The PDK used here is IHP SG13G2 with a modified .lib file: the timing, capacitance and power values were changed, while the .lef, .gds and wire RC files are unchanged. All results below are for the modified .lib, and differ from what the original PDK gives.

<file path="config.mk">
export PLATFORM = ihp-sg13g2
export DESIGN_NAME = lfsr_gen
export DESIGN_NICKNAME = d
export VERILOG_FILES = /design/src/rtl/lfsr_pkg.sv /design/src/rtl/lfsr_step_ctrl.sv /design/src/rtl/lfsr_gen.sv
export SDC_FILE = /design/constraint.sdc
export NUM_CORES = 1
export LEC_CHECK = 0
export ABC_AREA = 1
export BUFFER_PORTS_ARGS = -buffer_cell sg13g2_buf_2
export CORE_UTILIZATION = 55
export DETAILED_ROUTE_END_ITERATION = 8
export LIB_FILES = /design/modified/sg13g2_stdcell_typ_1p20V_25C.lib
export PLACE_DENSITY = 0.88
export SYNTH_ARGS = -nofsm -noshare
export SYNTH_HDL_FRONTEND = slang
export SYNTH_SLANG_ARGS = --single-unit
</file>
<file path="constraint.sdc">
create_clock -name clk -period 2.9 [get_ports clk]
set_input_delay 0.145 -clock clk [delete_from_list [all_inputs] [get_ports clk]]
set_output_delay 0.145 -clock clk [all_outputs]
set_load 0.02 [all_outputs]
</file>
<file path="src/rtl/lfsr_pkg.sv">
// lfsr_pkg: shared constants and next-state helper
// for the parametrised Fibonacci LFSR.
package lfsr_pkg;

  localparam logic MODE_EDGE  = 1'b0;
  localparam logic MODE_LEVEL = 1'b1;

  // Primitive taps; bit i set feeds state bit i into feedback
  localparam logic [2:0]  TAPS_3  = 3'b101;
  localparam logic [3:0]  TAPS_4  = 4'b1001;
  localparam logic [4:0]  TAPS_5  = 5'b10010;
  localparam logic [5:0]  TAPS_6  = 6'b100001;
  localparam logic [6:0]  TAPS_7  = 7'b1000001;
  localparam logic [7:0]  TAPS_8  = 8'b10111000;
  localparam logic [8:0]  TAPS_9  = 9'b100010000;
  localparam logic [9:0]  TAPS_10 = 10'b1001000000;
  localparam logic [10:0] TAPS_11 = 11'b10100000000;
  localparam logic [11:0] TAPS_12 = 12'b100000101001;
  localparam logic [12:0] TAPS_13 = 13'b1000000001101;
  localparam logic [13:0] TAPS_14 = 14'b10000000010101;
  localparam logic [14:0] TAPS_15 = 15'b100000000000001;
  localparam logic [15:0] TAPS_16 = 16'b1000000000010110;

  function automatic logic [31:0] lfsr_next(
    input logic [31:0] s,
    input logic [31:0] t,
    input int unsigned w
  );
    logic [31:0] m;
    m = (32'h1 << w) - 32'h1;
    return {s[30:0], ^(s & t)} & m;
  endfunction

endpackage

</file>
<file path="src/rtl/lfsr_step_ctrl.sv">
// lfsr_step_ctrl: enable edge detector and mode mux
// producing the single-cycle step strobe.
module lfsr_step_ctrl
  import lfsr_pkg::*;
(
  input  logic clk,
  input  logic reset,
  input  logic enable,
  input  logic mode,
  output logic step
);

  logic was_en;

  always_ff @(posedge clk) begin
    if (reset) was_en <= 1'b0;
    else       was_en <= enable;
  end

  always_comb begin
    step = 1'b0;
    unique case (mode)
      MODE_LEVEL: step = enable;
      default:    step = enable & ~was_en;
    endcase
  end

endmodule

</file>
<file path="src/rtl/lfsr_gen.sv">
// lfsr_gen: Fibonacci LFSR with seed load, zero-lockup
// recovery and on-line period measurement.
module lfsr_gen
  import lfsr_pkg::*;
#(
  parameter int WIDTH = 7,
  parameter logic [WIDTH-1:0] TAPS = 7'b100_0001,
  parameter logic [WIDTH-1:0] INIT = 1
) (
  input  logic             clk,
  input  logic             reset,
  input  logic             enable,
  input  logic             mode,
  input  logic             load,
  input  logic [WIDTH-1:0] seed,
  output logic [WIDTH-1:0] out,
  output logic             bit_out,
  output logic             lockup,
  output logic             wrap,
  output logic [WIDTH-1:0] period
);

  logic [WIDTH-1:0] state;
  logic [WIDTH-1:0] ref_q;
  logic [WIDTH-1:0] cnt;
  logic [WIDTH-1:0] raw;
  logic [WIDTH-1:0] nxt;
  logic [WIDTH-1:0] ldv;
  logic             step;
  logic             raw_zero;
  logic             sat;
  logic             hit;

  lfsr_step_ctrl u_ctrl (
    .clk    (clk),
    .reset  (reset),
    .enable (enable),
    .mode   (mode),
    .step   (step)
  );

  assign raw = WIDTH'(lfsr_next(32'(state), 32'(TAPS), WIDTH));
  assign raw_zero = (raw == '0);
  assign nxt = raw_zero ? INIT : raw;
  assign ldv = (seed == '0) ? INIT : seed;
  assign sat = &cnt;
  // saturated counter means the reference was lost: stop wrapping
  assign hit = (nxt == ref_q) && !sat;

  assign out = state;
  assign bit_out = state[WIDTH-1];

  always_ff @(posedge clk) begin
    if (reset) begin
      state  <= INIT;
      ref_q  <= INIT;
      cnt    <= '0;
      period <= '0;
      lockup <= 1'b0;
      wrap   <= 1'b0;
    end else begin
      lockup <= 1'b0;
      wrap   <= 1'b0;
      if (load) begin
        state  <= ldv;
        ref_q  <= ldv;
        cnt    <= '0;
        lockup <= (seed == '0);
      end else if (step) begin
        state  <= nxt;
        lockup <= raw_zero;
        if (hit) begin
          wrap   <= 1'b1;
          period <= cnt + 1'b1;
          cnt    <= '0;
        end else if (!sat) begin
          cnt <= cnt + 1'b1;
        end
      end
    end
  end

endmodule

</file>
<file path="ihp-sg13g2_excerpts/config.mk">
# Excerpt of ihp-sg13g2/config.mk
# A value set with ?= is a default, which the design's own settings replace.
export DONT_USE_CELLS += \
sg13g2_lgcp_1 \
sg13g2_sighold \
sg13g2_slgcp_1 \
sg13g2_dfrbp_2
export CORE_MARGIN ?= 17.5
export PLACE_DENSITY ?= 0.65
export MIN_ROUTING_LAYER    ?= Metal2
export MAX_ROUTING_LAYER    ?= Metal5
</file>
<file path="ihp-sg13g2_excerpts/tech.lef">
# Excerpt of ihp-sg13g2/lef/sg13g2_tech.lef
LAYER Metal2
  TYPE ROUTING ;
  DIRECTION VERTICAL ;
  PITCH 0.48 ;
  WIDTH 0.20 ;
END Metal2
LAYER Metal3
  TYPE ROUTING ;
  DIRECTION HORIZONTAL ;
  PITCH 0.42 ;
  WIDTH 0.20 ;
END Metal3
LAYER Metal4
  TYPE ROUTING ;
  DIRECTION VERTICAL ;
  PITCH 0.48 ;
  WIDTH 0.20 ;
END Metal4
LAYER Metal5
  TYPE ROUTING ;
  DIRECTION HORIZONTAL ;
  PITCH 0.42 ;
  WIDTH 0.20 ;
END Metal5
# Excerpt of ihp-sg13g2/lef/sg13g2_stdcell.lef
SITE CoreSite
  CLASS CORE ;
  SIZE 0.48 BY 3.78 ;
END CoreSite
</file>
<file path="ihp-sg13g2_excerpts/setRC.tcl">
# Excerpt of ihp-sg13g2/setRC.tcl
# kohm/um and pF/um, for estimates until the routed wires are extracted.
set_layer_rc -layer Metal2 -resistance 2.53519E-03 -capacitance 1.69121E-04
set_layer_rc -layer Metal3 -resistance 1.54329E-03 -capacitance 1.82832E-04
set_layer_rc -layer Metal4 -resistance 6.31424E-04 -capacitance 1.66454E-04
set_layer_rc -layer Metal5 -resistance 6.84051E-04 -capacitance 8.57431E-05
set_wire_rc -signal -resistance 2.07259E-03 -capacitance 1.73072E-04
set_wire_rc -clock -resistance 2.48603E-03 -capacitance 1.44812E-04
</file>
<file path="ihp-sg13g2_excerpts/modified/cells.lib">
/* Modified .lib (not the original IHP SG13G2 values) */
/* Excerpt of the modified library that the flow read. It holds, for a selection of cell families,
   the type with the most total area after synthesis of the first run. It also covers part of the
   worst setup path after layout of the first run. Delay tables are given for some arcs of that
   path, cut to the rows and columns near its slews and loads. Where several tables fit an arc's
   edges, the slowest sets its delay; tables that set no delay on this path are left out. The other
   tables are samples, cut to their first index points. Other cells, attributes and tables are
   omitted. */
/* /design/modified/sg13g2_stdcell_typ_1p20V_25C.lib (modified) */
library (sg13g2_stdcell_typ_1p20V_25C) {
  delay_model : table_lookup;
  capacitive_load_unit (1,pf);
  leakage_power_unit : "1pW";
  time_unit : "1ns";
  voltage_unit : "1V";
  nom_voltage : 1.2;
  power_lut_template (POWER_7x7ds1) {
    variable_1 : input_transition_time;
    variable_2 : total_output_net_capacitance;
  }
  lu_table_template (TIMING_DELAY_7x7ds1) {
    variable_1 : input_net_transition;
    variable_2 : total_output_net_capacitance;
  }
  power_lut_template (passive_POWER_7x1ds1) {
    variable_1 : input_transition_time;
  }
  cell (sg13g2_a21oi_1) {
    area : 9.072;
    cell_leakage_power : 236.967;
    pin (Y) {
      direction : "output";
      function : "!((A1*A2)+B1)";
      timing () {
        related_pin : "A1";
        timing_sense : negative_unate;
        timing_type : combinational;
        cell_fall (TIMING_DELAY_7x7ds1) {
          index_1 ("0.0186, 0.0966");
          index_2 ("0.001, 0.0234");
          values ( \
            "0.0394872, 0.134277", \
            "0.0686326, 0.176287" \
          );
        }
      }
      internal_power () {
        related_pin : "B1";
        rise_power (POWER_7x7ds1) {
          index_1 ("0.0186, 0.0966");
          index_2 ("0.001, 0.0234");
          values ( \
            "0.00145515, 0.00174549", \
            "0.00141658, 0.00158401" \
          );
        }
      }
    }
    pin (A1) {
      direction : "input";
      capacitance : 0.00334545;
    }
    pin (A2) {
      direction : "input";
      capacitance : 0.00338493;
    }
    pin (B1) {
      direction : "input";
      capacitance : 0.0031949;
    }
  }
  cell (sg13g2_buf_1) {
    area : 7.2576;
    cell_leakage_power : 186.436;
    pin (X) {
      direction : "output";
      function : "A";
      timing () {
        related_pin : "A";
        timing_sense : positive_unate;
        timing_type : combinational;
        cell_rise (TIMING_DELAY_7x7ds1) {
          index_1 ("0.0966, 0.174, 0.3294");
          index_2 ("0.001, 0.0234, 0.039");
          values ( \
            "0.0879528, 0.158182, 0.204448", \
            "0.110015, 0.181026, 0.227204", \
            "0.140882, 0.214866, 0.260957" \
          );
        }
      }
    }
    pin (A) {
      direction : "input";
      capacitance : 0.00287451;
    }
  }
  cell (sg13g2_dfrbpq_1) {
    area : 48.9888;
    cell_leakage_power : 1102.71;
    pin (Q) {
      direction : "output";
      function : "IQ";
      timing () {
        related_pin : "CLK";
        timing_sense : non_unate;
        timing_type : rising_edge;
        cell_fall (TIMING_DELAY_7x7ds1) {
          index_1 ("0.0186, 0.0966");
          index_2 ("0.0234, 0.039");
          values ( \
            "0.232121, 0.270541", \
            "0.274007, 0.312579" \
          );
        }
      }
    }
    pin (CLK) {
      direction : "input";
      capacitance : 0.0026312;
      internal_power () {
        rise_power (passive_POWER_7x1ds1) {
          index_1 ("0.0186, 0.0966, 0.174");
          values ( \
            "0.00938978, 0.00906142, 0.00908386" \
          );
        }
      }
    }
    pin (D) {
      direction : "input";
      capacitance : 0.00134864;
    }
    pin (RESET_B) {
      direction : "input";
      capacitance : 0.00483233;
    }
    ff (IQ,IQN) {
      clear : "RESET_B'";
      clocked_on : "CLK";
      next_state : "D";
    }
  }
  cell (sg13g2_inv_1) {
    area : 5.4432;
    cell_leakage_power : 112.146;
    pin (Y) {
      direction : "output";
      function : "!(A)";
      timing () {
        related_pin : "A";
        timing_sense : negative_unate;
        timing_type : combinational;
        cell_rise (TIMING_DELAY_7x7ds1) {
          index_1 ("0.0186, 0.0966");
          index_2 ("0.001, 0.0234");
          values ( \
            "0.0203591, 0.0840479", \
            "0.0394351, 0.126105" \
          );
        }
      }
    }
    pin (A) {
      direction : "input";
      capacitance : 0.00346961;
    }
  }
  cell (sg13g2_nand2_1) {
    area : 7.2576;
    cell_leakage_power : 130.805;
    pin (Y) {
      direction : "output";
      function : "!(A*B)";
      timing () {
        related_pin : "A";
        timing_sense : negative_unate;
        timing_type : combinational;
        cell_rise (TIMING_DELAY_7x7ds1) {
          index_1 ("0.174, 0.3294");
          index_2 ("0.001, 0.0234");
          values ( \
            "0.0525539, 0.158409", \
            "0.0653149, 0.209214" \
          );
        }
      }
      internal_power () {
        related_pin : "B";
        rise_power (POWER_7x7ds1) {
          index_1 ("0.0186, 0.0966, 0.174");
          index_2 ("0.001, 0.0234, 0.039");
          values ( \
            "0.000997438, 0.00107288, 0.00106026", \
            "0.000919433, 0.00100327, 0.00100593", \
            "0.000978921, 0.00097174, 0.000990714" \
          );
        }
      }
    }
    pin (A) {
      direction : "input";
      capacitance : 0.00366513;
    }
    pin (B) {
      direction : "input";
      capacitance : 0.00378221;
    }
  }
  cell (sg13g2_nor2_1) {
    area : 7.2576;
    cell_leakage_power : 129.361;
    pin (Y) {
      direction : "output";
      function : "!(A+B)";
      timing () {
        related_pin : "A";
        timing_sense : negative_unate;
        timing_type : combinational;
        cell_rise (TIMING_DELAY_7x7ds1) {
          index_1 ("0.0186, 0.0966");
          index_2 ("0.001, 0.0234, 0.039");
          values ( \
            "0.0675361, 0.278396, 0.422941", \
            "0.105633, 0.328504, 0.473535" \
          );
        }
      }
    }
    pin (A) {
      direction : "input";
      capacitance : 0.00383126;
    }
    pin (B) {
      direction : "input";
      capacitance : 0.00367802;
    }
  }
  cell (sg13g2_o21ai_1) {
    area : 9.072;
    cell_leakage_power : 163.366;
    pin (Y) {
      direction : "output";
      function : "!((A1+A2)*B1)";
      timing () {
        related_pin : "A2";
        timing_sense : negative_unate;
        timing_type : combinational;
        cell_rise (TIMING_DELAY_7x7ds1) {
          index_1 ("0.0186, 0.0966");
          index_2 ("0.001, 0.0234, 0.039");
          values ( \
            "0.0502961, 0.186073, 0.278413", \
            "0.0755918, 0.216713, 0.309356" \
          );
        }
      }
    }
    pin (A1) {
      direction : "input";
      capacitance : 0.00323669;
    }
    pin (A2) {
      direction : "input";
      capacitance : 0.00320698;
    }
    pin (B1) {
      direction : "input";
      capacitance : 0.00308124;
    }
  }
  cell (sg13g2_or2_1) {
    area : 9.072;
    pin (X) {
      direction : "output";
      function : "(A+B)";
      timing () {
        related_pin : "B";
        timing_sense : positive_unate;
        timing_type : combinational;
        cell_fall (TIMING_DELAY_7x7ds1) {
          index_1 ("0.0186, 0.0966");
          index_2 ("0.001, 0.0234");
          values ( \
            "0.0756943, 0.1327", \
            "0.10382, 0.161586" \
          );
        }
      }
    }
    pin (A) {
      direction : "input";
      capacitance : 0.00301187;
    }
    pin (B) {
      direction : "input";
      capacitance : 0.00280249;
    }
  }
  cell (sg13g2_or4_1) {
    area : 14.5152;
    cell_leakage_power : 224.637;
    pin (X) {
      direction : "output";
      function : "(A+B+C+D)";
    }
    pin (A) {
      direction : "input";
      capacitance : 0.00315718;
    }
    pin (B) {
      direction : "input";
      capacitance : 0.00304652;
    }
    pin (C) {
      direction : "input";
      capacitance : 0.00300656;
    }
    pin (D) {
      direction : "input";
      capacitance : 0.00290639;
    }
  }
  cell (sg13g2_tiehi) {
    area : 7.2576;
    cell_leakage_power : 74.3246;
    pin (L_HI) {
      direction : "output";
      function : "1";
    }
  }
  cell (sg13g2_xnor2_1) {
    area : 14.5152;
    cell_leakage_power : 422.644;
    pin (Y) {
      direction : "output";
      function : "!(A^B)";
      timing () {
        related_pin : "B";
        timing_sense : positive_unate;
        timing_type : combinational;
        when : "A";
        cell_rise (TIMING_DELAY_7x7ds1) {
          index_1 ("0.0966, 0.174, 0.3294, 0.6408");
          index_2 ("0.001, 0.0234");
          values ( \
            "0.0923045, 0.155169", \
            "0.111945, 0.175632", \
            "0.139686, 0.205671", \
            "0.178321, 0.250469" \
          );
        }
      }
    }
    pin (A) {
      direction : "input";
      capacitance : 0.0059591;
    }
    pin (B) {
      direction : "input";
      capacitance : 0.00539361;
    }
  }
}
</file>
(results with the modified .lib)
; ---- Word-level counts from Yosys, hierarchy flattened
; Cells that the tools add are included.
[op_classes]
addsub = 1
eq_ne = 2
muxes = 10
bitwise_logic = 4
reduce_logical = 11
[ops]
columns = operator, n
row1 = $mux W7, 6
row2 = $reduce_xor A32 Y1, 1
row3 = $logic_not A7 Y1, 2
row4 = $add A7 B1 Y7 const B, 1
row5 = $eq A7 B7 Y1, 1
row6 = $reduce_and A7 Y1, 1
row7 = $mux W1, 4
row8 = $not A1 Y1, 3
row9 = $reduce_and A3 Y1, 1
row10 = $reduce_or A3 Y1, 1
row11 = $ne A2 B1 Y1 const B, 1
row12 = $reduce_and A2 Y1, 1
row13 = $reduce_bool A2 Y1, 1
row14 = $reduce_or A2 Y1, 1
row15 = $and A1 B1 Y1, 1
row16 = $logic_and A1 B1 Y1, 1
row17 = $logic_not A1 Y1, 1
[totals]
register_bits = 31
inputBits = 12

; ---- Logic depth before layout (Yosys ltp)
; Gate-level depths: netlist of the first run.
[depth]
ltp_word = 7
depth_mapped = 10

; ---- By module
; Synthesis of the first run repeated with hierarchy kept, for this count alone.
[hier_totals]
hier_cells = 200
hier_area_um2 = 3064.5
[by_module_without_submodules]
columns = mod, instances, cells_per_inst, area_each_um2
row1 = lfsr_gen, 1, 193, 2973.8
row2 = lfsr_step_ctrl, 1, 7, 90.7

; ---- Worst setup path before layout of the first run
; No wires, ideal clock.
[synth_timing]
path_type = flip-flop to flip-flop
from = register state[6], in the netlist out[6]
to = register period[4]
setup_ps = 142
arrival_time_ps = 1328
slack_ps = 1431
path_stages_with_launch = 8
path_buffers = 0
period_less_slack_ps = 1469
cell_sequence = dfrbpq_1 -> nand2b_2 -> or2_1 -> o21ai_1 -> xnor2_1 -> nand3_1 -> nand2_1 -> a21oi_1
[synth_between]
elab_chain_cells = 6
[synth_lines]
columns = item, line
row1 = "start, declared", lfsr_gen.sv:23  ; logic [WIDTH-1:0] state;
row2 = "start signal, assigned", lfsr_gen.sv:65  ; state <= ldv;
row3 = "start signal, assigned", lfsr_gen.sv:70  ; state <= nxt;
row4 = $reduce_xor A32 Y1 *, lfsr_pkg.sv:31  ; return {s[30:0], ^(s & t)} & m;
row5 = $logic_not A7 Y1, lfsr_gen.sv:43  ; assign raw_zero = (raw == '0);
row6 = $mux W7 *, lfsr_gen.sv:44  ; assign nxt = raw_zero ? INIT : raw;
row7 = $eq A7 B7 Y1 *, lfsr_gen.sv:48  ; assign hit = (nxt == ref_q) && !sat;
row8 = $logic_and A1 B1 Y1 *, lfsr_gen.sv:48
row9 = $reduce_and A3 Y1 (no line) *, --
row10 = "end signal, assigned", lfsr_gen.sv:74  ; period <= cnt + 1'b1;
row11 = "end, declared", lfsr_gen.sv:20  ; output logic [WIDTH-1:0] period
; Every way passes the cells marked *; elsewhere a longest branch is shown, timed or not.
; A chain may end at the register's enable or synchronous reset.

; ---- Worst setup path in the final report of the first run
[layout_timing]
from = register state[6], in the netlist out[6]
to = register period[1]
; The elaborated chain is that of the path after synthesis.

; ---- The excerpt's cells in the synthesized netlist of the first run
[synth_cell_usage]
columns = lib_cell, n, area_um2
row1 = dfrbpq_1, 31, 1518.7
row2 = nand2_1, 43, 312.1
row3 = a21oi_1, 28, 254.0
row4 = xnor2_1, 12, 174.2
row5 = inv_1, 21, 114.3
row6 = o21ai_1, 12, 108.9
row7 = buf_1, 7, 50.8
row8 = or4_1, 2, 29.0
row9 = nor2_1, 2, 14.5
row10 = or2_1, 1, 9.1
row11 = tiehi, 1, 7.3
row12 = types not in the excerpt (12), 34, 353.7
row13 = total, 194, 2946.5

; ---- Worst setup path after layout of the first run, arc by arc
; Extracted parasitics: loads include the wires, and delays are computed at the effective capacitance, not at the whole load.
[layout_path_start]
path_type = flip-flop to flip-flop
launch_clk_at_ns = 0.2411
[layout_path_arcs]
columns = lib_cell, arc, edges, input_wire_delay_ns, input_slew_ns, fanout, output_load_pF, cell_delay_ns
row1 = dfrbpq_1, CLK to Q, rise to fall, 0.0000, 0.0385, 5, 0.0247, 0.2459
row2 = nand2b_2, A_N to Y, fall to fall, 0.0003, 0.0905, 1, 0.0053, 0.1252
row3 = or2_1, B to X, fall to fall, 0.0001, 0.0323, 2, 0.0076, 0.0975
row4 = o21ai_1, A2 to Y, fall to rise, 0.0000, 0.0352, 4, 0.0209, 0.1774
row5 = xnor2_1, B to Y, rise to rise, 0.0002, 0.2011, 2, 0.0078, 0.1362
row6 = buf_1, A to X, rise to rise, 0.0000, 0.1113, 8, 0.0371, 0.2031
row7 = nand3_1, C to Y, rise to fall, 0.0001, 0.1662, 7, 0.0329, 0.2955
row8 = nand2_1, A to Y, fall to rise, 0.0003, 0.2831, 1, 0.0048, 0.0838
row9 = a21oi_1, A1 to Y, rise to fall, 0.0000, 0.0704, 1, 0.0040, 0.0725
[layout_path_end]
arrival_time_ns = 1.6793
required_ns = 3.0045
slack_ns = 1.3252

(results with the modified .lib)
==> impl_metrics.ini, run 1 <==
[hold_path]
min_path_cells = 3
hold_class = input pin to flop

[clock_tree]
cts_hold_buf = 0
clock_path_buffers = 2
cts_setup_buffers = 0
cts.sinks = 31
clockRootBuffer = buf_4
post_cts_resized = 0
htreeDepth = 3
cts_tree = done
cts_buffers = 9
clk_pin_slew_ns = 0.04
insertion_delay_ns = 0.24

[detailed_routing]
firstDrtPassIters = 4
drcViolationCount = 0
avgRoutedWirePerCell_um = 18.7
via_per_inst = 5.29
wl_um = 4910
first_iter_violations = 62
vias = 1390
ant_nets = 0

[synthesis]
yosysWarnings = 1
syn_area_per_cell_um2 = 15.2
synthCells = 194
synth.distinct_cells = 23
synth-seq-cells = 31
ys_seq_area_share_pct = 51.5
syn_area_um2 = 2950

[cells_and_area]
diodes = 0
n_fill_cell = 249
area_growth_pct = 20.9
layout_commonest_cell = nand2_1
drive_above_1_share_pct = 16.7
layout.nets = 276
layout_common_cells = nand2_1 (43), dfrbpq_1 (31), tiehi (31), a21oi_1 (28), buf_2 (28)

[run]
cap_violations = 0

[floorplan]
rows = 18
ioPinCount = 29
die_area_um2 = 11700
start_util_pct = 59.7
core-area_um2 = 4930
taps = 0
die_w_um = 108
die_y_um = 108

[worst_setup_path]
max_stage_delay_ns = 0.30
arrival_ns = 1.68
criticalPathCategory = flop to flop
start_kind = flop
slowest_stage = nand3_1
critPathMaxFanout = 8
reg2reg_depth = 8
r2r_setup_slack_ns = 1.33
crit_path_end_kind = flop
cp.required_ns = 3.00
critPathTopFamily = simple AND/OR/NAND/NOR gates
crit_cells = 8
cp_num_buf_inv = 1
path_cells = nand2b_2 > or2_1 > o21ai_1 > xnor2_1 > buf_1 > nand3_1 > nand2_1 > a21oi_1

[sta]
setup_violations = 0
rsz0062_at_grt = no
hold_viol_final = 0
max-slew-margin-rel_pct = 75.8
fin_crit_ns = 1.57
drv_fanout = 0
setup_tns_ns = 0
skew_ns = 0.00351
worstMarginPinSlew_ns = 0.608
period_share_pct = 54.3
hold_ws_ns = 0.0689
fmax_ghz = 0.635
slew_violations = 0
setup_slack_ns = 1.33

[global_route]
antenna_found_initial = 0
grt_overflow = 0
grt.total_usage_pct = 6.27
grt_max_degree = 9
first_global_vias = 1450
grt_pass1_wl_um = 8200

[placed_design]
port_buffers = 28
preCtsSetupSlack_ns = 1.35
dp_hpwl_um = 3960
gp_routability_congestion = 0.469

[power_and_ir_drop]
leakage_nw = 152
p_per_area_nw_per_um2 = 220
max-vdd-ir-drop_v = 0.00283

[status]
status = finished, final reports clean
state kept, by name (all words and copies together) (netlist names):
name           cells
period             7
cnt                7
ref_q              7
wrap               1
lockup             1
u_ctrl.was_en      1
out                7
power breakdown:
part           switching [mW]  total (mW)  internal, mW
logic                  0.0554      0.0768        0.0213
clock network          0.0957       0.193        0.0969
registers              0.0105       0.515         0.505
worst paths after layout:
check | start | endpoint
max | out[6] | period[1]
min | enable | u_ctrl.was_en
max reg2reg | out[6] | period[1]
min reg2reg | ref_q[4] | ref_q[4]
layer usage:
layer | wire length, um | up-vias | part of all wire, % | global-route usage (%)
Metal2 | 2720 | 597 | 56 | 16.5
Metal4 | 44 | 0 | 0.90 | 0
Metal5 | 0 | - | 0 | 0
Metal3 | 2140 | 15 | 44 | 9.49
Metal1 | - | 778 | - | -
metrics by stage:
| stage | total power [mW] | cell area, um^2 | utilization (%) | cells |
|---|---|---|---|---|
| 2_1_floorplan | 0.571 | 3160 | - | 224 |
| 3_3_place_gp | 0.594 | 3430 | 69.5 | 253 |
| 3_5_place_dp | 0.596 | 3430 | 69.5 | 253 |
| 4_1_cts | 0.789 | 3560 | 72.3 | 263 |
| 5_1_grt | 0.819 | 3560 | 72.3 | 263 |
| 6_report | 0.785 | 3560 | 72.3 | 263 |
cells in the mapped netlist:
master    number  area share [%]
nand2_1       43              11
buf_1          7             1.7
a22oi_1        3             1.1
nand2b_1       1            0.31
o21ai_1       12             3.7
or2_1          1            0.31
nor2_1         2            0.49
or3_1          1            0.43
a21oi_1       28             8.6
inv_1         21             3.9
nand3_1       12             3.7
tiehi          1            0.25
a21oi_2        1            0.49
xnor2_1       12             5.9
nand2b_2       1            0.49
xor2_1         1            0.49
inv_2          3            0.74
or3_2          1            0.49
a21o_1         1            0.43
dfrbpq_1      31              52
nand4_1        8             3.0
nand2_2        1            0.37
or4_1          2            0.99
tightest hold or removal path: cells and delay by family:
family	cells	cell delay (ns)
buf+inv	2	0.10
simple gates	1	0.04
cell families (layout without fill, tap and decap cells):
| group | Yosys count | count (layout) | synth area share, % |
|---|---|---|---|
| AND/OR/NAND/NOR | 73 | 73 | 21.1 |
| flip-flops | 31 | 31 | 51.5 |
| XOR/XNOR | 13 | 13 | 6.40 |
| AO/OA/AOI/OAI | 45 | 45 | 14.3 |
| buffers and inverters | 31 | 70 | 6.34 |
| other | 1 | 31 | 0.246 |
cell type report:
type,instances,area [um^2],share of cell area [%]
Sequential cell,31,1520,42.6
Multi-Input combinational cell,131,1230,34.6
Timing Repair Buffer,36,312,8.76
Tie cell,31,225,6.31
Clock buffer,10,138,3.87
Inverter,24,136,3.82
No activity file was read; power rests on OpenSTA's default activity.
==> run 2, diff against run 1 <==
- CORE_ASPECT_RATIO: default -> 1.5
- CORE_UTILIZATION: 55 -> 50
- PLACE_DENSITY: 0.88 -> 0.84
- clock period: 2.9 -> 1.4 ns (I/O delays scaled with it)
(results with the modified .lib)
==> impl_metrics.ini, run 2 (same netlist as run 1, synthesis figures left out) <==
[sta]
period_share_pct = 94.2
max-slew-margin-rel_pct = 92.2
fmax_ghz = 0.759
rsz0062_at_grt = yes
skew_ns = 0.00719
hold_viol_final = 0
fin_crit_ns = 1.32
setup_violations = 0
drv_fanout = 0
slew_violations = 0
hold_ws_ns = 0.0247
worstMarginPinSlew_ns = 0.195

[floorplan]
rows = 24
die_y_um = 129
start_util_pct = 52.1
core-area_um2 = 5660
die_area_um2 = 12600
die_w_um = 97.7
taps = 0
ioPinCount = 29

[worst_setup_path]
cp.required_ns = 1.50
reg2reg_depth = 10
crit_path_end_kind = flop
arrival_ns = 1.42
criticalPathCategory = flop to flop
regToRegStartpoint = cnt[1]
r2r_setup_slack_ns = 0.08
r2r-end = period[3]
critPathMaxFanout = 7
start_kind = flop

[power_and_ir_drop]
max-vdd-ir-drop_v = 0.00444
power_mw = 1.69
p_per_area_nw_per_um2 = 455
leakage_nw = 199

[detailed_routing]
avgRoutedWirePerCell_um = 18.5
wl_um = 5160
drcViolationCount = 0
via_per_inst = 5.25
firstDrtPassIters = 4
first_iter_violations = 71
ant_nets = 0
vias = 1465

[clock_tree]
clockRootBuffer = buf_4
insertion_delay_ns = 0.25
htreeDepth = 3
cts_buffers = 9
clk_pin_slew_ns = 0.04
clock_path_buffers = 2
cts_tree = done
cts.sinks = 31

[cells_and_area]
ff_latch_area_um2 = 1530
stdcell_area_um2 = 3720
multi_input_area_um2 = 1240
layout.nets = 287
drive_above_1_share_pct = 19.4
area_growth_pct = 26.4
diodes = 0
final_cells = 279
n_fill_cell = 304
layout_commonest_cell = nand2_1
layout_common_cells = nand2_1 (43), tiehi (31), buf_2 (30), a21oi_1 (27), dfrbpq_1 (27)

[global_route]
top_usage_layer = Metal2
grt.metal4_usage_pct = 0
grt_use_metal2_pct = 17.8
grt.total_usage_pct = 6.35
antenna_found_initial = 0
gr-usage-metal3_pct = 8.84
grt_pass1_wl_um = 8370
grt_overflow = 0
grt_max_degree = 9
first_global_vias = 1444

[placed_design]
dp_hpwl_um = 4080
placed_area_um2 = 3460
place_inst = 257
port_buffers = 28
gp_routability_congestion = 0.454

[run]
cap_violations = 0

[hold_path]
min_path_cells = 3
hold_class = input pin to flop
hold_end = ref_q[5]
hp-start = seed[5]

[status]
status = finished, final reports clean
-- run 2: layout make-up --
class                      instances  area share (%)
tie                               31            6.04
sequential                        31            41.0
timing repair buffer              47            11.3
inverter                          24            3.75
multi-input combinational        131            33.3
clock buffer                      15            4.68
-- run 2: repair_timing --
action | 4_1_cts | 5_1_grt
hold buffers | 2 | 0
resized for setup | 1 | 3
setup endpoints to repair | 5 | 15
setup buffers | 0 | 5
hold endpoints to repair | 3 | 0
pin swaps | 0 | 3
-- run 2: stage by stage --
stage          utilization [%]  setup WS, ns  TNS (ns)
4_1_cts                   64.8        0.0130         0
3_3_place_gp              61.2        0.0795         0
3_5_place_dp              61.2       -0.0207   -0.0723
2_1_floorplan                -       -0.0445    -0.311
6_report                  65.8        0.0819         0
5_1_grt                   65.8       -0.0386    -0.233
-- run 2: power by group --
group / internal, mW / switching [mW]
clock network: 0.234 / 0.220
logic: 0.0517 / 0.119
registers: 1.05 / 0.0221
total: 1.33 / 0.361
-- run 2: worst max-delay path by stage --
stage           start        end  slack (ns)  cells after the start
6_report       cnt[1]  period[3]        0.08                     10
5_1_grt        cnt[1]     cnt[5]       -0.04                      9
4_1_cts        cnt[1]     cnt[2]        0.01                      9
3_5_place_dp   cnt[1]     cnt[1]       -0.02                      9
3_3_place_gp   cnt[1]       wrap        0.08                     10
2_1_floorplan  out[6]  period[4]       -0.04                      7
-- run 2: worst max-delay path, cell delays in order, from the launching register on --
cell	delay [ns]
dfrbpq_1	0.25
nand3_1	0.13
inv_2	0.08
nand4_1	0.15
inv_1	0.09
buf_2	0.10
a21oi_2	0.07
nand3_1	0.06
buf_4	0.13
nand2_1	0.05
a21oi_1	0.07
-- run 2: routing by layer --
metal   part of all wire [%]  up-vias  wire [um]
Metal3                    39       14       1990
Metal1                     -      801          -
Metal5                     0        -          0
Metal2                    60      650       3070
Metal4                   1.8        0         94
==> run 3, diff against run 2 <==
- RECOVER_POWER: default -> 25
(results with the modified .lib)
==> impl_metrics.ini, run 3 (same netlist as run 1, synthesis figures left out) <==
[worst_setup_path]
criticalPathCategory = flop to flop
cp.required_ns = 1.50
slowest_stage = dfrbpq_1
start_kind = flop
crit_path_end_kind = flop
path_cells = nand3_1 > inv_2 > nand4_1 > inv_1 > buf_2 > a21oi_2 > nand3_1 > buf_4 > nand2_1 > a21oi_1
arrival_ns = 1.42
crit_top_cell = nand3_1
critPathMaxFanout = 7
max_stage_delay_ns = 0.25

[power_and_ir_drop]
p_int_mw = 1.33
combPwrFrac_pct = 10.1
max-vdd-ir-drop_v = 0.00444
leakage_nw = 198
pwr-share-clk_pct = 26.8
sequentialPowerShare_pct = 63.1
p_per_area_nw_per_um2 = 457
switching_share_pct = 21.3
switchingPower_mw = 0.361
power_mw = 1.69

[cells_and_area]
layout.nets = 287
stdcell_area_um2 = 3710
diodes = 0
drive_above_1_share_pct = 16.5
area_growth_pct = 25.9
final_cells = 279
layout_commonest_cell = nand2_1
layout_common_cells = nand2_1 (43), tiehi (31), buf_1 (28), a21oi_1 (27), dfrbpq_1 (27)

[clock_tree]
insertion_delay_ns = 0.25
clockRootBuffer = buf_4
clk_pin_slew_ns = 0.04
clock_path_buffers = 2
cts.sinks = 31
cts_tree = done
cts_buffers = 9
htreeDepth = 3

[detailed_routing]
avgRoutedWirePerCell_um = 18.5
via_per_inst = 5.29
wl_um = 5150
drcViolationCount = 0
firstDrtPassIters = 4
highest_layer = Metal4
ant_nets = 0
wl_metal4_um = 94
wl_metal2_um = 3060
vias = 1477
first_iter_violations = 66
wl_metal3_um = 2000

[sta]
setup_violations = 0
worstMarginPinSlew_ns = 0.195
hold_ws_ns = 0.0252
slew_violations = 0
max-slew-margin-rel_pct = 92.2
fmax_ghz = 0.757
hold_viol_final = 0
setup_slack_ns = 0.0798
drv_fanout = 0
rsz0062_at_grt = yes
skew_ns = 0.00718
fin_crit_ns = 1.32
period_share_pct = 94.3

[status]
status = finished, final reports clean

[floorplan]
die_area_um2 = 12600
start_util_pct = 52.1
core-area_um2 = 5660
ioPinCount = 29
rows = 24
die_w_um = 97.7
taps = 0
die_y_um = 129

[global_route]
first_global_vias = 1444
grt.total_usage_pct = 6.35
grt_overflow = 0
antenna_found_initial = 0
grt_max_degree = 9
grt_pass1_wl_um = 8370

[placed_design]
gp_routability_congestion = 0.454
placed_area_um2 = 3460
place_inst = 257
preCtsSetupSlack_ns = -0.0207
port_buffers = 28
dp_hpwl_um = 4080

[hold_path]
hold_class = input pin to flop

[run]
cap_violations = 0
run 3: cell count changes in the layout (fill, tap and decap cells not counted):
cell,before,now
buf_2,30,22
buf_1,20,28
run 3: area by class of cell:
class / count / area [um^2]
sequential: 31 / 1530
timing repair buffer: 47 / 406
multi-input combinational: 131 / 1240
tie: 31 / 225
clock buffer: 15 / 174
inverter: 24 / 140
fill: 312 / 1950
run 3: worst paths after layout:
kind / start / end / slack (ns) / cells past startpoint
hold / removal: seed[5] / ref_q[5] / 0.03 / 3
setup / recovery: cnt[1] / period[3] / 0.08 / 10
hold reg to reg: ref_q[5] / ref_q[5] / 0.33 / 2
setup reg to reg: cnt[1] / period[3] / 0.08 / 10
run 3: timing repair:
item / 4_1_cts / 5_1_grt
setup endpoints to repair: 5 / 15
resized for setup: 1 / 3
setup buffers: 0 / 5
pin swaps: 0 / 3
hold buffers: 2 / 0
hold endpoints to repair: 3 / 0
run 3: power groups by stage:
| stage | clock network, mW | logic (mW) | registers (mW) |
|---|---|---|---|
| floorplan | 0 | 0.100 | 1.08 |
| global placement | 0 | 0.157 | 1.08 |
| detailed placement | 0 | 0.160 | 1.08 |
| CTS | 0.470 | 0.164 | 1.07 |
| global route | 0.505 | 0.192 | 1.07 |
| finish | 0.454 | 0.171 | 1.07 |
run 3: critical path, delay by kind of cell, from the launching register on:
family / cells / cell delay, ns
compound gates: 2 / 0.14
simple gates: 4 / 0.39
buf+inv: 4 / 0.40
flops: 1 / 0.25
run 3: routing by layer:
layer,up-vias,global-route usage (%)
Metal1,801,-
Metal3,14,8.84
Metal4,0,0
Metal2,662,17.8
Metal5,-,0
run 3: per-stage QoR:
step | setup TNS, ns | util, %
after floorplan | -0.311 | -
after global placement | 0 | 61.2
after detailed placement | -0.0723 | 61.2
after CTS | 0 | 64.8
after global routing | -0.233 | 65.5
final | 0 | 65.5
